[src/rtl/ndarray_slice_accum.sv]
// ndarray_slice_accum: accumulates LEN-entry slices into a DEPTH-entry frame buffer.
// Each slice lands at offset x, and a slice marked last closes the frame.
// The closed frame is held on O until it is consumed.
// Optional feature macro: NDSLICE_BOUNDS_CHECK_EN. When it is defined, a slice whose
// offset would overrun the buffer writes nothing and sets a sticky err flag.
// When it is not defined, such a slice is clipped to the entries that exist.
module ndarray_slice_accum #(
    parameter int unsigned DEPTH = 6,
    parameter int unsigned LEN   = 2,
    parameter int unsigned ROWS  = 3,
    parameter int unsigned WIDTH = 2,
    parameter int unsigned OFFW  = 3
) (
    input  logic                        CLK,
    input  logic                        ASYNCRESETN,
    input  logic [LEN*ROWS*WIDTH-1:0]   I,
    input  logic [OFFW-1:0]             x,
    input  logic                        last,
    input  logic                        I_valid,
    output logic                        I_ready,
    output logic [DEPTH*ROWS*WIDTH-1:0] O,
    output logic                        O_valid,
    input  logic                        O_ready,
    output logic                        err
);

    localparam int unsigned EW = ROWS * WIDTH;

    typedef enum logic {StFill, StHold} state_e;

    state_e                     state_q, state_d;
    logic [DEPTH*EW-1:0]        frame_q, frame_d;
    logic                       accept;
    logic                       consume;
    logic                       wr_en;

    assign O_valid = (state_q == StHold);
    assign I_ready = !O_valid || O_ready;
    assign accept  = I_valid && I_ready;
    assign consume = O_valid && O_ready;
    assign O       = frame_q;

`ifdef NDSLICE_BOUNDS_CHECK_EN
    localparam logic [OFFW:0] MaxOff = (OFFW+1)'(DEPTH - LEN);

    logic oob;
    logic err_q, err_d;

    assign oob   = {1'b0, x} > MaxOff;
    assign wr_en = !oob;
    assign err   = err_q;

    // Sticky flag: any accepted slice with an overrunning offset raises err until reset.
    always_comb begin
        err_d = err_q | (accept & oob);
    end

    // Error flag register.
    always_ff @(posedge CLK or negedge ASYNCRESETN) begin
        if (!ASYNCRESETN) begin
            err_q <= 1'b0;
        end else begin
            err_q <= err_d;
        end
    end
`else
    assign wr_en = 1'b1;
    assign err   = 1'b0;
`endif

    // Buffer next state: clear on consume, then overlay the accepted slice.
    // Addresses use one extra bit so x+k never wraps back onto low entries.
    always_comb begin
        logic [OFFW:0] addr;
        addr    = '0;
        frame_d = frame_q;
        if (consume) begin
            frame_d = '0;
        end
        if (accept && wr_en) begin
            for (int k = 0; k < LEN; k++) begin
                addr = {1'b0, x} + (OFFW+1)'(k);
                for (int j = 0; j < DEPTH; j++) begin
                    if (addr == (OFFW+1)'(j)) begin
                        frame_d[j*EW +: EW] = I[k*EW +: EW];
                    end
                end
            end
        end
    end

    // FSM next state: an accepted slice decides FILL/HOLD by last; a bare consume returns to FILL.
    always_comb begin
        state_d = state_q;
        if (accept) begin
            state_d = last ? StHold : StFill;
        end else if (consume) begin
            state_d = StFill;
        end
    end

    // State and buffer registers.
    always_ff @(posedge CLK or negedge ASYNCRESETN) begin
        if (!ASYNCRESETN) begin
            state_q <= StFill;
            frame_q <= '0;
        end else begin
            state_q <= state_d;
            frame_q <= frame_d;
        end
    end

endmodule

[config.mk]
export PLATFORM = asap7
export DESIGN_NAME = ndarray_slice_accum
export DESIGN_NICKNAME = d
export VERILOG_FILES = /design/src/rtl/ndarray_slice_accum.sv
export SDC_FILE = /design/constraint.sdc
export NUM_CORES = 1
export LEC_CHECK = 0
export ABC_AREA = 1
export ABC_CLOCK_PERIOD_IN_PS = 360
export BUFFER_PORTS_ARGS = -buffer_cell BUFx2_ASAP7_75t_R
export CORE_ASPECT_RATIO = 0.6
export CORE_UTILIZATION = 45
export CORNER = WC
export CTS_BUF_LIST = BUFx4_ASAP7_75t_R
export CTS_CLUSTER_DIAMETER = 15
export CTS_CLUSTER_SIZE = 14
export DETAILED_ROUTE_END_ITERATION = 8
export PLACE_DENSITY = 0.74
export SLEW_MARGIN = 20
export SYNTH_ARGS = -nofsm -noshare
export SYNTH_HDL_FRONTEND = slang
export SYNTH_SLANG_ARGS = --single-unit
[constraint.sdc]
# times in ps, capacitances in fF
create_clock -name CLK -period 360 [get_ports CLK]
set_clock_uncertainty 10 [all_clocks]
set_input_delay 72 -clock CLK [delete_from_list [all_inputs] [get_ports CLK]]
set_output_delay 72 -clock CLK [all_outputs]
set_load 2 [all_outputs]
[asap7_excerpts/config.mk]
# Excerpt of asap7/config.mk
# The design's config.mk overrides what is set with ?=.
export DONT_USE_CELLS          = *x1p*_ASAP7* *xp*_ASAP7*
export DONT_USE_CELLS          += SDF* ICG*
export IO_PLACER_H             ?= M4
export IO_PLACER_V             ?= M5
export PLACE_DENSITY ?= 0.60
export MIN_ROUTING_LAYER       ?= M2
export MIN_CLK_ROUTING_LAYER   ?= M4
export MAX_ROUTING_LAYER       ?= M7
[asap7_excerpts/tech.lef]
# Excerpt of asap7/lef/asap7_tech_1x_201209.lef
LAYER M1
  TYPE ROUTING ;
  DIRECTION VERTICAL ;
  PITCH 0.036 ;
  WIDTH 0.018 ;
END M1
LAYER M2
  TYPE ROUTING ;
  DIRECTION HORIZONTAL ;
  WIDTH 0.018 ;
  PITCH 0.045 0.036 ;
END M2
LAYER M3
  TYPE ROUTING ;
  DIRECTION VERTICAL ;
  PITCH 0.036 ;
  WIDTH 0.018 ;
END M3
LAYER M4
  TYPE ROUTING ;
  DIRECTION HORIZONTAL ;
  PITCH 0.048 ;
  WIDTH 0.024 ;
END M4
LAYER M5
  TYPE ROUTING ;
  DIRECTION VERTICAL ;
  PITCH 0.048 ;
  WIDTH 0.024 ;
END M5
LAYER M6
  TYPE ROUTING ;
  DIRECTION HORIZONTAL ;
  PITCH 0.064 ;
  WIDTH 0.032 ;
END M6
LAYER M7
  TYPE ROUTING ;
  DIRECTION VERTICAL ;
  PITCH 0.064 ;
  WIDTH 0.032 ;
  TYPE ROUTING ;
  DIRECTION VERTICAL ;
END M7
# Excerpt of asap7/lef/asap7sc7p5t_28_R_1x_220121a.lef
SITE asap7sc7p5t
  CLASS CORE ;
  SIZE 0.054 BY 0.270 ;
END asap7sc7p5t
[asap7_excerpts/setRC.tcl]
# Excerpt of asap7/setRC.tcl
# Resistance in kohm and capacitance in fF, per um of wire. Final timing uses extracted values instead.
set_layer_rc -layer M2 -resistance 4.62311E-02 -capacitance 1.84542E-01
set_layer_rc -layer M3 -resistance 3.63251E-02 -capacitance 1.53955E-01
set_layer_rc -layer M4 -resistance 2.03083E-02 -capacitance 1.89434E-01
set_layer_rc -layer M5 -resistance 1.93005E-02 -capacitance 1.71593E-01
set_layer_rc -layer M6 -resistance 1.18619E-02 -capacitance 1.76146E-01
set_layer_rc -layer M7 -resistance 1.25311E-02 -capacitance 1.47030E-01
set_wire_rc -signal -resistance 3.23151E-02 -capacitance 1.73323E-01
set_wire_rc -clock -resistance 5.13971E-02 -capacitance 1.44549E-01
[asap7_excerpts/cells.lib]
/* Parts of the Liberty data used for synthesis and timing (excerpt, values as in the source).
   Cells: for some kinds of gate, the type with the most instances after synthesis of run 1. Some
   cells of the worst setup path after layout of run 1 are included. Some of that path's arcs have
   their delay table, with only the index points near the path's slews and loads. Where several
   tables fit an arc's edges, the slowest sets its delay; tables that set no delay on this path are
   left out. The other tables are samples, cut to their first index points. All files have the units
   and conditions of the first. Everything else is left out. */
/* asap7/lib/NLDM/asap7sc7p5t_AO_RVT_SS_nldm_211120.lib.gz */
library (asap7sc7p5t_AO_RVT_SS_nldm_211120) {
  delay_model : table_lookup;
  capacitive_load_unit (1,ff);
  leakage_power_unit : "1pW";
  time_unit : "1ps";
  voltage_unit : "1V";
  nom_temperature : 100;
  nom_voltage : 0.63;
  operating_conditions (PVT_0P63V_100C) {
    process : 1;
    temperature : 100;
    voltage : 0.63;
  }
  lu_table_template (delay_template_7x7_x1) {
    variable_1 : input_net_transition;
    variable_2 : total_output_net_capacitance;
  }
  cell (AOI21x1_ASAP7_75t_R) {
    area : 0.11664;
    leakage_power () {
      value : 1808.77;
    }
    pin (Y) {
      direction : output;
      function : "(!A1 * !B) + (!A2 * !B)";
      timing () {
        related_pin : "B";
        timing_sense : negative_unate;
        timing_type : combinational;
        when : "(A1 * !A2)";
        cell_rise (delay_template_7x7_x1) {
          index_1 ("10, 20");
          index_2 ("0.36, 0.72");
          values ( \
            "14.0341, 16.4854", \
            "17.0664, 19.4792" \
          );
        }
      }
    }
    pin (A1) {
      direction : input;
      capacitance : 1.02945;
    }
    pin (A2) {
      direction : input;
      capacitance : 0.885352;
    }
    pin (B) {
      direction : input;
      capacitance : 1.06635;
    }
  }
}
/* asap7/lib/NLDM/asap7sc7p5t_INVBUF_RVT_SS_nldm_220122.lib.gz */
library (asap7sc7p5t_INVBUF_RVT_SS_nldm_211120) {
  lu_table_template (delay_template_7x7_x1) {
    variable_1 : input_net_transition;
    variable_2 : total_output_net_capacitance;
  }
  cell (BUFx3_ASAP7_75t_R) {
    area : 0.08748;
    pin (Y) {
      direction : output;
      function : "A";
      timing () {
        related_pin : "A";
        timing_sense : positive_unate;
        timing_type : combinational;
        cell_rise (delay_template_7x7_x1) {
          index_1 ("5, 10, 20");
          index_2 ("5.76, 11.52");
          values ( \
            "32.0785, 44.7256", \
            "33.8478, 46.5008", \
            "37.5719, 50.2205" \
          );
        }
      }
    }
    pin (A) {
      direction : input;
      capacitance : 0.587707;
    }
  }
  cell (BUFx6f_ASAP7_75t_R) {
    area : 0.1458;
    pin (Y) {
      direction : output;
      function : "A";
      timing () {
        related_pin : "A";
        timing_sense : positive_unate;
        timing_type : combinational;
        cell_rise (delay_template_7x7_x1) {
          index_1 ("20, 40, 80");
          index_2 ("2.88, 5.76");
          values ( \
            "26.0903, 29.8465", \
            "32.6793, 36.4116", \
            "41.9632, 45.89" \
          );
        }
        cell_fall (delay_template_7x7_x1) {
          index_1 ("10, 20, 40, 80");
          index_2 ("11.52, 23.04");
          values ( \
            "34.2268, 44.2316", \
            "37.8381, 47.8333", \
            "44.7122, 54.6717", \
            "55.4354, 65.6246" \
          );
        }
      }
    }
    pin (A) {
      direction : input;
      capacitance : 1.11924;
    }
  }
  cell (INVx1_ASAP7_75t_R) {
    area : 0.04374;
    leakage_power () {
      value : 707.158;
    }
    pin (Y) {
      direction : output;
      function : "!A";
    }
    pin (A) {
      direction : input;
      capacitance : 0.578766;
    }
  }
}
/* asap7/lib/NLDM/asap7sc7p5t_OA_RVT_SS_nldm_211120.lib.gz */
library (asap7sc7p5t_OA_RVT_SS_nldm_211120) {
  lu_table_template (delay_template_7x7_x1) {
    variable_1 : input_net_transition;
    variable_2 : total_output_net_capacitance;
  }
  cell (OA22x2_ASAP7_75t_R) {
    area : 0.1458;
    pin (Y) {
      direction : output;
      function : "(A1 * B1) + (A1 * B2) + (A2 * B1) + (A2 * B2)";
      timing () {
        related_pin : "B2";
        timing_sense : positive_unate;
        timing_type : combinational;
        when : "(A1 * !A2 * !B1)";
        cell_fall (delay_template_7x7_x1) {
          index_1 ("20, 40, 80");
          index_2 ("1.44, 2.88");
          values ( \
            "43.7361, 49.3645", \
            "50.3226, 55.7934", \
            "61.493, 67.2732" \
          );
        }
      }
    }
    pin (A1) {
      direction : input;
      capacitance : 0.505509;
    }
    pin (A2) {
      direction : input;
      capacitance : 0.543659;
    }
    pin (B1) {
      direction : input;
      capacitance : 0.46075;
    }
    pin (B2) {
      direction : input;
      capacitance : 0.51334;
    }
  }
}
/* asap7/lib/NLDM/asap7sc7p5t_SEQ_RVT_SS_nldm_220123.lib */
library (asap7sc7p5t_SEQ_RVT_SS_nldm_220123) {
  lu_table_template (delay_template_7x7) {
    variable_1 : input_net_transition;
    variable_2 : total_output_net_capacitance;
  }
  power_lut_template (passive_power_template_7x1) {
    variable_1 : input_transition_time;
  }
  cell (DFFASRHQNx1_ASAP7_75t_R) {
    area : 0.37908;
    leakage_power () {
      value : 4004.39;
    }
    pin (QN) {
      direction : output;
      function : "IQN";
      timing () {
        related_pin : "CLK";
        timing_sense : non_unate;
        timing_type : rising_edge;
        cell_rise (delay_template_7x7) {
          index_1 ("10, 20, 40");
          index_2 ("1.44, 2.88");
          values ( \
            "85.3986, 98.8772", \
            "89.1247, 102.605", \
            "96.0466, 109.524" \
          );
        }
      }
    }
    pin (CLK) {
      direction : input;
      capacitance : 0.433982;
      internal_power () {
        when : "(!D * !RESETN * !SETN * !QN)";
        rise_power (passive_power_template_7x1) {
          index_1 ("5, 10, 20");
          values ( \
            "0.212268, 0.210696, 0.208206" \
          );
        }
      }
    }
    pin (D) {
      direction : input;
      capacitance : 0.527811;
    }
    pin (RESETN) {
      direction : input;
      capacitance : 0.704025;
    }
    pin (SETN) {
      direction : input;
      capacitance : 1.02641;
    }
    ff (IQN,IQNN) {
      clear : "!SETN";
      clocked_on : "CLK";
      next_state : "!D";
      preset : "!RESETN";
    }
  }
}
/* asap7/lib/NLDM/asap7sc7p5t_SIMPLE_RVT_SS_nldm_211120.lib.gz */
library (asap7sc7p5t_SIMPLE_RVT_SS_nldm_211120) {
  lu_table_template (delay_template_7x7_x1) {
    variable_1 : input_net_transition;
    variable_2 : total_output_net_capacitance;
  }
  cell (NAND2x1_ASAP7_75t_R) {
    area : 0.08748;
    leakage_power () {
      value : 1019.9;
    }
    pin (Y) {
      direction : output;
      function : "(!A) + (!B)";
    }
    pin (A) {
      direction : input;
      capacitance : 0.924899;
    }
    pin (B) {
      direction : input;
      capacitance : 0.924444;
    }
  }
  cell (NOR2x1_ASAP7_75t_R) {
    area : 0.08748;
    leakage_power () {
      value : 1352.53;
    }
    pin (Y) {
      direction : output;
      function : "(!A * !B)";
    }
    pin (A) {
      direction : input;
      capacitance : 0.940205;
    }
    pin (B) {
      direction : input;
      capacitance : 0.955654;
    }
  }
  cell (NOR2x2_ASAP7_75t_R) {
    area : 0.1458;
    pin (Y) {
      direction : output;
      function : "(!A * !B)";
      timing () {
        related_pin : "A";
        timing_sense : negative_unate;
        timing_type : combinational;
        cell_fall (delay_template_7x7_x1) {
          index_1 ("40, 80, 160");
          index_2 ("1.44, 2.88");
          values ( \
            "23.4837, 28.217", \
            "32.3433, 38.6908", \
            "44.9581, 53.5705" \
          );
        }
      }
    }
    pin (A) {
      direction : input;
      capacitance : 1.81013;
    }
    pin (B) {
      direction : input;
      capacitance : 1.92722;
    }
  }
}
== Yosys cells after proc, flatten, opt, wreduce, memory -nomap -nowiden ==
Cells that the tools add are included.

* Reductions and logical operators: 7
* Divide/modulo/power cells: 0
* Multiplexer cells: 17
* $mul: 0
* $add $sub $neg: 1
* Eq/ne operators: 10
* $lt $le $gt $ge: 0
* Bitwise operators: 0
* Shifts and indexed selects: 0

{| class="wikitable"
|+ Operators with widths
! cell !! count
|-
| 36-bit 2-to-1 mux || 2
|-
| 6-bit 2-to-1 mux || 12
|-
| 4-bit by 2-bit equality test with 1-bit output, second input constant || 2
|-
| 4-bit by 3-bit equality test with 1-bit output, second input constant || 2
|-
| 4-bit zero test || 2
|-
| 3-bit by 2-bit equality test with 1-bit output, second input constant || 2
|-
| 3-bit equality test, second input constant || 2
|-
| 3-bit by 1-bit adder with 4-bit output, second input constant || 1
|-
| 4-bit by 1-bit equality test with 1-bit output, second input constant || 1
|-
| 3-bit by 1-bit equality test with 1-bit output, second input constant || 1
|-
| 1-bit 2-to-1 mux || 3
|-
| 1-bit logical AND || 2
|-
| 2-bit nonzero test || 1
|-
| 1-bit zero test || 1
|-
| 1-bit logical OR || 1
|}

* Bits in read-only memories: 0
* Input port bits: 20
* Flip-flop bits (word level): 37
* Memories kept: 0
* Bits in latches: 0
* Bits in writable memories: 0

== Longest topological paths before layout ==
Gate-level depths: netlist of run 1.

* Word-level depth: 5
* Depth in mapped cells: 8

== Least setup slack after synthesis of run 1 ==
No wires, ideal clock.

* Kind: register to register
* Start: register state_q, in the netlist O_valid
* End: register frame_q[12], in the netlist O[12]
* Path slack: -7.4 ps
* Buffers on the path: 3
* Arrival: 322.2 ps
* Period minus slack after synthesis: 367.4 ps
* Cell stages (with the launch flop): 9
* Cells stage by stage: DFFASRHQNx1 -> BUFx6f -> OAI21x1 -> BUFx6f -> INVx8 -> BUFx12f -> NAND3x1 -> NAND2x1 -> NOR2x2

* Word-level cells in the longest chain between the ends: 5

{| class="wikitable"
|+ Ends and longest elaborated chain
! element !! RTL line !! RTL
|-
| from (decl) || 31 || <nowiki>state_e state_q, state_d;</nowiki>
|-
| from (signal assigned) || 105 || <nowiki>state_q <= StFill;</nowiki>
|-
| from (signal assigned) || 108 || <nowiki>state_q <= state_d;</nowiki>
|-
| 1-bit logical AND || 40 || <nowiki>assign consume = O_valid && O_ready;</nowiki>
|-
| 36-bit 2-to-1 mux || 77 || <nowiki>if (consume) begin</nowiki>
|-
| 6-bit 2-to-1 mux (2 in series) || 84 || <nowiki>if (addr == (OFFW+1)'(j)) begin</nowiki>
|-
| 36-bit 2-to-1 mux (*) || 80 || <nowiki>if (accept && wr_en) begin</nowiki>
|-
| named net frame_d[12] || 32 || <nowiki>logic [DEPTH*EW-1:0] frame_q, frame_d;</nowiki>
|-
| to (signal assigned) || 109 || <nowiki>frame_q <= frame_d;</nowiki>
|-
| to (decl) || 32 ||
|}

Mark *: on every way through the listed nets, which the timed path passes. The rest lies on a longest branch.
A chain may end at the register's enable or synchronous reset.

== Final worst setup path of run 1 ==
* Start: register state_q, in the netlist O_valid
* End: register frame_q[18], in the netlist O[18]

Same word-level chain as after synthesis.

== Cells and area after synthesis of run 1, for the excerpt's cell types ==
{| class="wikitable"
|+ Cells by type
! cell !! count !! total area (um^2)
|-
| INVx1 || 54 || 2.362
|-
| NAND2x1 || 51 || 4.461
|-
| NOR2x1 || 47 || 4.112
|-
| AOI21x1 || 38 || 4.432
|-
| DFFASRHQNx1 || 37 || 14.026
|-
| NOR2x2 || 11 || 1.604
|-
| BUFx6f || 5 || 0.729
|-
| OA22x2 || 5 || 0.729
|-
| BUFx3 || 5 || 0.437
|-
| types not in the excerpt (20) || 72 || 9.419
|-
| total || 325 || 42.311
|}

== Cell delays on the worst setup path of the routed design of run 1 ==
Extracted parasitics: loads include the wires, and delays are computed at the effective capacitance, not at the whole load.

* Kind: register to register
* Clock arrival at the launching flip-flop: 78.5 ps

{| class="wikitable"
|+ Arcs
! cell !! timing arc !! transitions !! input wire delay (ps) !! input slew (ps) !! load capacitance (fF) !! arc delay (ps) !! output arrival (ps)
|-
| DFFASRHQNx1 || CLK->QN || rise->rise || 0.0 || 30.4 || 1.68 || 94.9 || 173.5
|-
| BUFx6f || A->Y || rise->rise || 0.1 || 45.1 || 4.79 || 36.2 || 209.8
|-
| BUFx3 || A->Y || rise->rise || 0.2 || 18.7 || 7.69 || 40.9 || 250.9
|-
| NOR2x2 || A->Y || rise->fall || 1.1 || 43.8 || 1.72 || 25.2 || 277.2
|-
| BUFx6f || A->Y || fall->fall || 0.1 || 23.4 || 19.41 || 39.9 || 317.2
|-
| OA22x2 || B2->Y || fall->fall || 11.5 || 57.3 || 1.39 || 54.9 || 383.7
|-
| AOI21x1 || B->Y || fall->rise || 0.2 || 19.1 || 0.65 || 18.7 || 402.6
|}

* Arrival: 402.6 ps
* Data required time: 402.5 ps
* Path slack: -0.1 ps

==> flow_summary.yaml, run 1 <==
outcome:
  status: "complete, but fails checks"
  violations: "negative setup slack"
cts:
  clk_pin_slew_ps: 30
  htreeDepth: 2
  cts_tree: "done"
  clock-sinks: 37
  clk_latency_ps: 79
  cts_buffers: 5
  ctsRootBufferMaster: "BUFx4"
  cts_buffer_depth: 2
floorplan:
  start_util_pct: 46.53
  coreArea_um2: 90.94
  dieArea_um2: 138.1
  rows: 27
  dieHeight_um: 9.511
  die_w_um: 14.52
  ios: 59
worst_setup_path:
  slowest_delay_ps: 95
  crit_type: "reg -> reg"
  path_cells: "BUFx6f > BUFx3 > NOR2x2 > BUFx6f > OA22x2 > AOI21x1"
  critPathTopFamily: "buffers and inverters"
  critical_path_buf_inv_count: 3
  arrival_ps: 403
  crit_path_top_delay_cell: "DFFASRHQNx1"
  rrSetupSlack_ps: -0.09
  crit_fanout: 18
  critPathRequiredTime_ps: 403
  cp-end-kind: "flop"
  critical_path.startpoint_type: "flop"
  path_common_cell: "BUFx6f"
pwr:
  p_comb_share_pct: 44.9
  p_sw_share_pct: 40.77
  clkPwrFrac_pct: 18.2
  power_switching_uw: 112.9
  p_seq_share_pct: 36.9
  leakagePower_uw: 0.5023
  peakVddDrop_mv: 1.533
  powerDensity_mw_per_mm2: 5369
  internal-power_uw: 163.5
logic_synthesis:
  yosysTopAreaCellShare_pct: 33.15
  synthFlopType: "DFFASRHQNx1"
  synth_xor_area_share_pct: 0
  synth_adder_area_share_pct: 0
  yosysUniqueCellTypes: 29
  syn-instance-count: 325
  synth_common_cells: "54 x INVx1, 51 x NAND2x1, 47 x NOR2x1, 38 x AOI21x1, 37 x DFFASRHQNx1"
  synthesis.area_um2: 42.31
  ys_seq_elements: 37
  synth_compound_area_share_pct: 22.09
  async_flop_share_pct: 100.0
  synth_area_leaders: "DFFASRHQNx1 33%, NAND2x1 11%, AOI21x1 10%"
  avgSynthCellArea_um2: 0.1302
  synth_comb_area_leader: "simple AND/OR/NAND/NOR gates"
  synth.most_common_cell: "INVx1"
  yosys_warnings: 1
  synth-seq-area-share_pct: 33.15
  synth_top_cell_by_area: "DFFASRHQNx1"
  synth-simple-area-share_pct: 32.39
detailed_routing:
  wire_per_inst_um: 1.858
  wirelength_um: 916
  drtAntennaViolNets: 0
  dr.first_iter.drc_count: 95
  drc: 0
  viasPerCell: 6.479
  via_count: 3194
  firstDrtPassIters: 3
timing:
  hold_violations: 0
  period_needed_ps: 360.1
  fmax_mhz: 2777
  slew_headroom_pct: 57.90
  fin_crit_sh_pct: 100.0
  whs_ps: 11.40
  slew_violations: 0
  finalSetupViolCount: 1
  worst_slack_ps: -0.08968
  rsz0062_at_grt: "yes"
  max_slew.worst_pin.slew_ps: 134.7
place:
  io_buffers: 57
  hpwlAfterDp_um: 719
  routabilityCongestion: 0.5761
  dp_slack_ps: 2.287
grt:
  grt_usage_pct: 8.310
  grt_pass1_wl_um: 1440
  overflow: 0
  grt_pass1_vias: 2845
  grt_start_max_net_pins: 29
final_layout:
  drive_gt1_share_pct: 28.25
  syn_to_final_growth_pct: 21.88
  nets: 460
  fillers: 503
  diodes: 0
min_path:
  hold_class: "in -> reg"
flow_run:
  cap_violations: 0
## what timing repair did
| item | CTS | global route |
|---|---|---|
| pin swaps | 2 | 1 |
| gates resized for setup | 11 | 6 |
| setup buffers | 2 | 4 |
| setup endpoints to repair | 2 | 36 |
| hold buffers | 3 | 0 |
| gates cloned | 0 | 1 |
| endpoints found under the hold margin | 6 | 0 |
## kinds of logic (layout without fill, tap and decap cells)
| group | Yosys count | count (layout) |
|---|---|---|
| AOI/OAI and AO/OA | 80 | 80 |
| buffers and inverters | 76 | 153 |
| DFF | 37 | 37 |
| other | 2 | 38 |
| and+or+nand+nor | 130 | 131 |
## final timing paths
kind,startpoint,depth (start not counted),to
max in group asynchronous,ASYNCRESETN,4,O[10]
min in group asynchronous,ASYNCRESETN,3,O[30]
worst min register to register,O[20],2,O[20]
worst max-delay path,O_valid,6,O[18]
worst max register to register,O_valid,6,O[18]
worst min-delay path,last,2,O_valid
## layer usage
metal  vias to the layer above  GRT usage, %  routed length [um]
M7                           -             0                   0
M6                           0             0                   0
M5                           0         1.664                  26
M4                          35         3.693                 119
M3                         249         13.83                 380
M2                        1713         21.56                 390
M1                        1197             -                   -
## placed cells by master, fill, tap and decap left out
| cell | instances |
|---|---|
| BUFx6f | 6 |
| BUFx12f | 1 |
| NAND2x2 | 2 |
| BUFx4 | 5 |
| OAI21x1 | 13 |
| DFFASRHQNx1 | 37 |
| OAI22x1 | 5 |
| BUFx10 | 2 |
| INVx2 | 2 |
| INVx3 | 2 |
| BUFx4f | 1 |
| NOR3x1 | 2 |
| INVx4 | 2 |
| OA22x2 | 5 |
| NAND2x1 | 51 |
| AOI211x1 | 3 |
| NOR2x2 | 13 |
| NOR3x2 | 1 |
| BUFx2 | 72 |
| INVx1 | 53 |
| NOR2x1 | 46 |
| INVx13 | 1 |
| AOI21x1 | 38 |
| OA21x2 | 1 |
| AND3x1 | 1 |
| AO21x1 | 15 |
| TIEHIx1 | 37 |
| TIELOx1 | 1 |
| NAND3x1 | 13 |
| NAND3x2 | 2 |
| BUFx3 | 6 |
## through the flow
step / utilization, % / std cells / setup TNS (ps) / power [uW] / cell area [um2]
after floorplan: - / 361 / -49.83 / 192.7 / 43.89
after global placement: 54.03 / 475 / 0 / 221.5 / 49.13
after detailed placement: 54.48 / 477 / 0 / 223.7 / 49.54
after CTS: 56.15 / 488 / -0.1240 / 276.9 / 51.06
after global routing: 56.71 / 493 / -143.2 / 288.2 / 51.57
final: 56.71 / 493 / -0.08968 / 276.9 / 51.57
## cell type report
cell class              count  area (um2)  area share (%)
flip-flops and latches     37       14.03           27.20
repair buffers             88       7.436           14.42
clock inverters             1     0.05832          0.1131
inverters                  59       2.916           5.655
multi-input cells         211       23.39           45.35
tie cells                  38       1.662           3.223
well taps                  54       1.575           3.053
clock buffers               5      0.5103          0.9895
## flip-flops by register name (all words and copies together) (netlist names)
register,cells
O_valid,1
O,36
## power groups by stage
stage | Clock, uW | Sequential [uW] | Combinational, uW
final | 50.4 | 102 | 124
after global routing | 54.1 | 103 | 131
after floorplan | 0 | 102 | 90.5
after CTS | 51.3 | 102 | 123
after global placement | 0 | 104 | 118
after detailed placement | 0 | 104 | 120
Power figures use the tool's default switching activity.
==> run 2: changes to the inputs <==
--- a/config.mk
+++ b/config.mk
@@ -16,6 +16,7 @@
 export CTS_CLUSTER_SIZE = 14
 export DETAILED_ROUTE_END_ITERATION = 8
 export PLACE_DENSITY = 0.74
+export REMOVE_ABC_BUFFERS = 1
 export SLEW_MARGIN = 20
 export SYNTH_ARGS = -nofsm -noshare
 export SYNTH_HDL_FRONTEND = slang
==> flow_summary.yaml, run 2 (same netlist as run 1, synthesis figures left out) <==
timing:
  timing.setup.tns_ps: -27.49
  fin_crit_sh_pct: 101.5
  rsz0062_at_grt: "yes"
  hold_violations: 5
  max_slew.worst_pin.slew_ps: 193.6
  slew_headroom_pct: 39.49
  period_needed_ps: 365.4
  finalSetupViolCount: 12
  fmax_mhz: 2737
  worst_slack_ps: -5.427
  slew_violations: 0
  whs_ps: -5.328
cts:
  clock-sinks: 37
  clk_latency_ps: 82
  cts_buffers: 5
  cts_buffer_depth: 2
  htreeDepth: 2
  hold_buffers: 0
  clk_pin_slew_ps: 34
  ctsRootBufferMaster: "BUFx4"
  cts_tree: "done"
grt:
  grt_pass1_vias: 2838
  grt_usage_pct: 8.544
  overflow: 0
  grt_start_max_net_pins: 38
  grt_pass1_wl_um: 1456
floorplan:
  start_util_pct: 46.53
  rows: 27
  coreArea_um2: 90.94
  dieArea_um2: 138.1
  ios: 59
  die_w_um: 14.52
  dieHeight_um: 9.511
worst_setup_path:
  crit_type: "reg -> out"
  arrival_ps: 283
  path_common_cell: "BUFx6f"
  critical_path.startpoint_type: "flop"
  cp-end-kind: "output port"
  critPathRequiredTime_ps: 278
  slowest_delay_ps: 103
  crit_fanout: 4
  path_cells: "BUFx6f > NOR2x2 > INVx2 > BUFx6f"
  crit_path_top_delay_cell: "DFFASRHQNx1"
place:
  hpwlAfterDp_um: 724.6
  io_buffers: 57
  place_area_um2: 49.21
  routabilityCongestion: 0.5941
  dp_cells: 477
detailed_routing:
  firstDrtPassIters: 3
  drc: 0
  wirelength_um: 936
  via_count: 3125
  wire_per_inst_um: 1.902
  viasPerCell: 6.352
  drtAntennaViolNets: 0
  dr.first_iter.drc_count: 102
final_layout:
  diodes: 0
  largest_register_ffs: 36
  final_area_um2: 51.26
  fillers: 501
  instances_no_fill: 492
  mostFrequentLayoutCells: "72 x BUFx2, 52 x INVx1, 51 x NAND2x1"
  syn_to_final_growth_pct: 21.16
  final_common_cell: "BUFx2"
  drive_gt1_share_pct: 28.08
  nets: 458
pwr:
  powerDensity_mw_per_mm2: 5490
  peakVddDrop_mv: 1.279
  leakagePower_uw: 0.5006
flow_run:
  cap_violations: 0
min_path:
  hold_class: "in -> async"
outcome:
  status: "complete, but fails checks"
  violations: "negative hold slack, negative setup slack"
==> run 2: path summary, 6_finish.rpt <==
kind                            slack (ps)  cells past startpoint        start  endpoint
worst max-delay path                    -5                      4      O_valid   I_ready
worst min-delay path                    -5                      1  ASYNCRESETN     O[31]
worst max register to register          -4                      6      O_valid      O[2]
worst min register to register          92                      2        O[21]     O[21]
max in group asynchronous              285                      1  ASYNCRESETN     O[29]
min in group CLK                         7                      2         last   O_valid
==> run 2: final cells by class <==
cell class	count	area, um2	area share, %
clock buffers	6	0.6124	1.195
well taps	54	1.575	3.072
tie cells	38	1.662	3.242
inverters	59	2.931	5.717
multi-input cells	211	23.26	45.36
repair buffers	86	7.144	13.94
clock inverters	1	0.05832	0.1138
flip-flops and latches	37	14.03	27.36
==> run 2: critical path, delay by kind of cell, from the launching register on <==
family                 cells  cell delay (ps)
DFF                        1              103
buffers and inverters      3               80
and+or+nand+nor            1               18
==> run 2: timing repair <==
action / in CTS / in global routing
resized for setup: 15 / 10
setup buffers: 4 / 3
endpoints found under the setup margin: 5 / 29
cloned: 1 / 0
pin swaps: 1 / 0
==> run 2: where the power goes <==
| part | internal [uW] | switching, uW |
|---|---|---|
| clock network | 24.1 | 31.5 |
| registers | 92.3 | 9.78 |
| logic | 50.4 | 72.9 |
==> run 2: layer usage <==
metal  wire [um]  part of all wire [%]  track usage (%)
M2           396                    42            22.20
M3           389                    42            13.81
M4           119                    13            3.779
M5            31                   3.3            2.261
M6             0                     0                0
M7             0                     0                0
==> run 2: per-stage QoR <==
| stage | util, % | total power, uW | hold slack (ps) | setup slack, ps |
|---|---|---|---|---|
| after floorplan | - | 184.0 | 33.75 | -223.1 |
| after global placement | 54.11 | 221.6 | 92.38 | -1.760 |
| after detailed placement | 54.11 | 222.9 | 93.55 | -9.564 |
| after CTS | 55.62 | 280.6 | 3.981 | -5.944 |
| after global routing | 56.37 | 293.3 | 1.613 | -14.88 |
| final | 56.37 | 281.4 | -5.328 | -5.427 |
==> run 3: changes to the inputs <==
--- a/config.mk
+++ b/config.mk
@@ -6,16 +6,16 @@
 export NUM_CORES = 1
 export LEC_CHECK = 0
 export ABC_AREA = 1
-export ABC_CLOCK_PERIOD_IN_PS = 360
+export ABC_CLOCK_PERIOD_IN_PS = 352
 export BUFFER_PORTS_ARGS = -buffer_cell BUFx2_ASAP7_75t_R
 export CORE_ASPECT_RATIO = 0.6
-export CORE_UTILIZATION = 45
+export CORE_UTILIZATION = 58
 export CORNER = WC
 export CTS_BUF_LIST = BUFx4_ASAP7_75t_R
 export CTS_CLUSTER_DIAMETER = 15
 export CTS_CLUSTER_SIZE = 14
 export DETAILED_ROUTE_END_ITERATION = 8
-export PLACE_DENSITY = 0.74
+export PLACE_DENSITY = 0.87
 export REMOVE_ABC_BUFFERS = 1
 export SLEW_MARGIN = 20
 export SYNTH_ARGS = -nofsm -noshare
==> constraint.sdc (replaced) <==
# times in ps, capacitances in fF
create_clock -name CLK -period 352 [get_ports CLK]
set_clock_uncertainty 10 [all_clocks]
set_input_delay 70.4 -clock CLK [delete_from_list [all_inputs] [get_ports CLK]]
set_output_delay 70.4 -clock CLK [all_outputs]
set_load 2 [all_outputs]
==> flow_summary.yaml, run 3 (same netlist as run 1, synthesis figures left out) <==
grt:
  grt_pass1_wl_um: 1418
  grt_use_m4_pct: 4.072
  overflow: 0
  grt_busiest_layer: "M2"
  grt_start_max_net_pins: 38
  grt_usage_pct: 9.985
  m3_usage_pct: 16.54
  gr-usage-m2_pct: 25.95
  grt_pass1_vias: 2780
timing:
  max_slew.worst_pin.slew_ps: 175.3
  fin_crit_sh_pct: 104.8
  rsz0062_at_grt: "yes"
  finalSetupViolCount: 25
  slew_headroom_pct: 45.21
  worst_slack_ps: -16.99
  hold_violations: 0
  fmax_mhz: 2710
  period_needed_ps: 369.0
  slew_violations: 0
worst_setup_path:
  critPathRequiredTime_ps: 395
  cp-end-kind: "flop"
  crit_path_top_delay_cell: "DFFASRHQNx1"
  path_cells: "BUFx2 > OAI21x1 > BUFx10 > NOR2x2 > BUFx6f > NOR2x1 > AO21x1"
  crit_fanout: 10
  rrSetupSlack_ps: -17
  critPathTopFamily: "buffers and inverters"
  rr_startpoint: "O_valid"
  arrival_ps: 412
  slowest_delay_ps: 104
  r2r_cells: 7
  reg2reg_to: "O[2]"
  critical_path.startpoint_type: "flop"
  critical_path_buf_inv_count: 3
  crit_type: "reg -> reg"
floorplan:
  coreArea_um2: 71.03
  die_w_um: 13.03
  rows: 24
  dieHeight_um: 8.616
  ios: 59
  dieArea_um2: 112.2
  start_util_pct: 59.56
final_layout:
  diodes: 0
  post-route-util_pct: 73.42
  mostFrequentLayoutCells: "71 x BUFx2, 53 x INVx1, 49 x NAND2x1"
  syn_to_final_growth_pct: 23.26
  drive_gt1_share_pct: 29.93
  final_common_cell: "BUFx2"
  nets: 460
  largest_register_ffs: 36
detailed_routing:
  drc: 0
  firstDrtPassIters: 3
  dr.first_iter.drc_count: 49
  drtAntennaViolNets: 0
  wire_per_inst_um: 1.867
  viasPerCell: 6.546
  wirelength_um: 913
  via_count: 3201
min_path:
  hold_class: "in -> async"
cts:
  cts_buffers: 5
  ctsRootBufferMaster: "BUFx4"
  cts_buffer_depth: 2
  cts_tree: "done"
  clock-sinks: 37
  htreeDepth: 2
  clk_pin_slew_ps: 36
  clk_latency_ps: 82
place:
  io_buffers: 57
  hpwlAfterDp_um: 689.2
  dp_slack_ps: -8.914
  routabilityCongestion: 0.5844
pwr:
  leakagePower_uw: 0.5261
  powerDensity_mw_per_mm2: 5605
  power.total_uw: 292.3
  peakVddDrop_mv: 2.818
flow_run:
  cap_violations: 0
outcome:
  violations: "negative setup slack"
  status: "complete, but fails checks"
run 3: through the flow:
stage / hold WS, ps / instance area (um2) / cells / TNS (ps)
after global placement: 92.36 / 49.27 / 471 / -2.325
after global routing: 2.550 / 52.15 / 489 / -449.5
final: 1.111 / 52.15 / 489 / -285.8
after floorplan: 32.15 / 41.55 / 344 / -7046
after CTS: 2.428 / 50.75 / 483 / -25.60
after detailed placement: 94.13 / 49.27 / 471 / -58.30
run 3: layout make-up:
cell class	instances	area, um2
fillers	341	18.88
tie cells	38	1.662
clock inverters	2	0.1312
repair inverters	3	0.3499
inverters	59	2.916
flip-flops and latches	37	14.03
clock buffers	6	0.6124
well taps	48	1.400
repair buffers	86	7.392
multi-input cells	210	23.66
run 3: worst max-delay path by stage:
stage            start  endpoint  slack [ps]  cells past startpoint
2_1_floorplan  O_valid     O[11]        -231                      5
3_3_place_gp      x[2]     O[13]        -0.8                      6
3_5_place_dp      x[2]     O[14]          -9                      6
4_1_cts        O_valid   I_ready         -10                      4
5_1_grt        O_valid      O[2]         -23                      7
6_report       O_valid      O[2]         -17                      7
run 3: report_power, final:
group	switching (uW)	internal [uW]
Clock	33.2	25.5
Combinational	75.7	52.7
Sequential	10.3	94.3
run 3: worst reg2reg max path, delay by kind of cell, from the launching register on:
family	cells	stage delay, ps
buf+inv	3	126
compound gates	2	46
flops	1	104
simple gates	2	55
run 3: what timing repair did:
action                                 4_1_cts  5_1_grt
hold buffers                                 0        1
pin swaps                                    3        4
resized for setup                           14       14
cloned                                       0        3
setup buffers                                4        2
setup endpoints to repair                   11       33
endpoints found under the hold margin        0        1
run 3: layer usage:
layer	routed length [um]	part of all wire, %
M2	330	36
M7	0	0
M5	32	3.5
M6	0	0
M4	147	16
M3	402	44
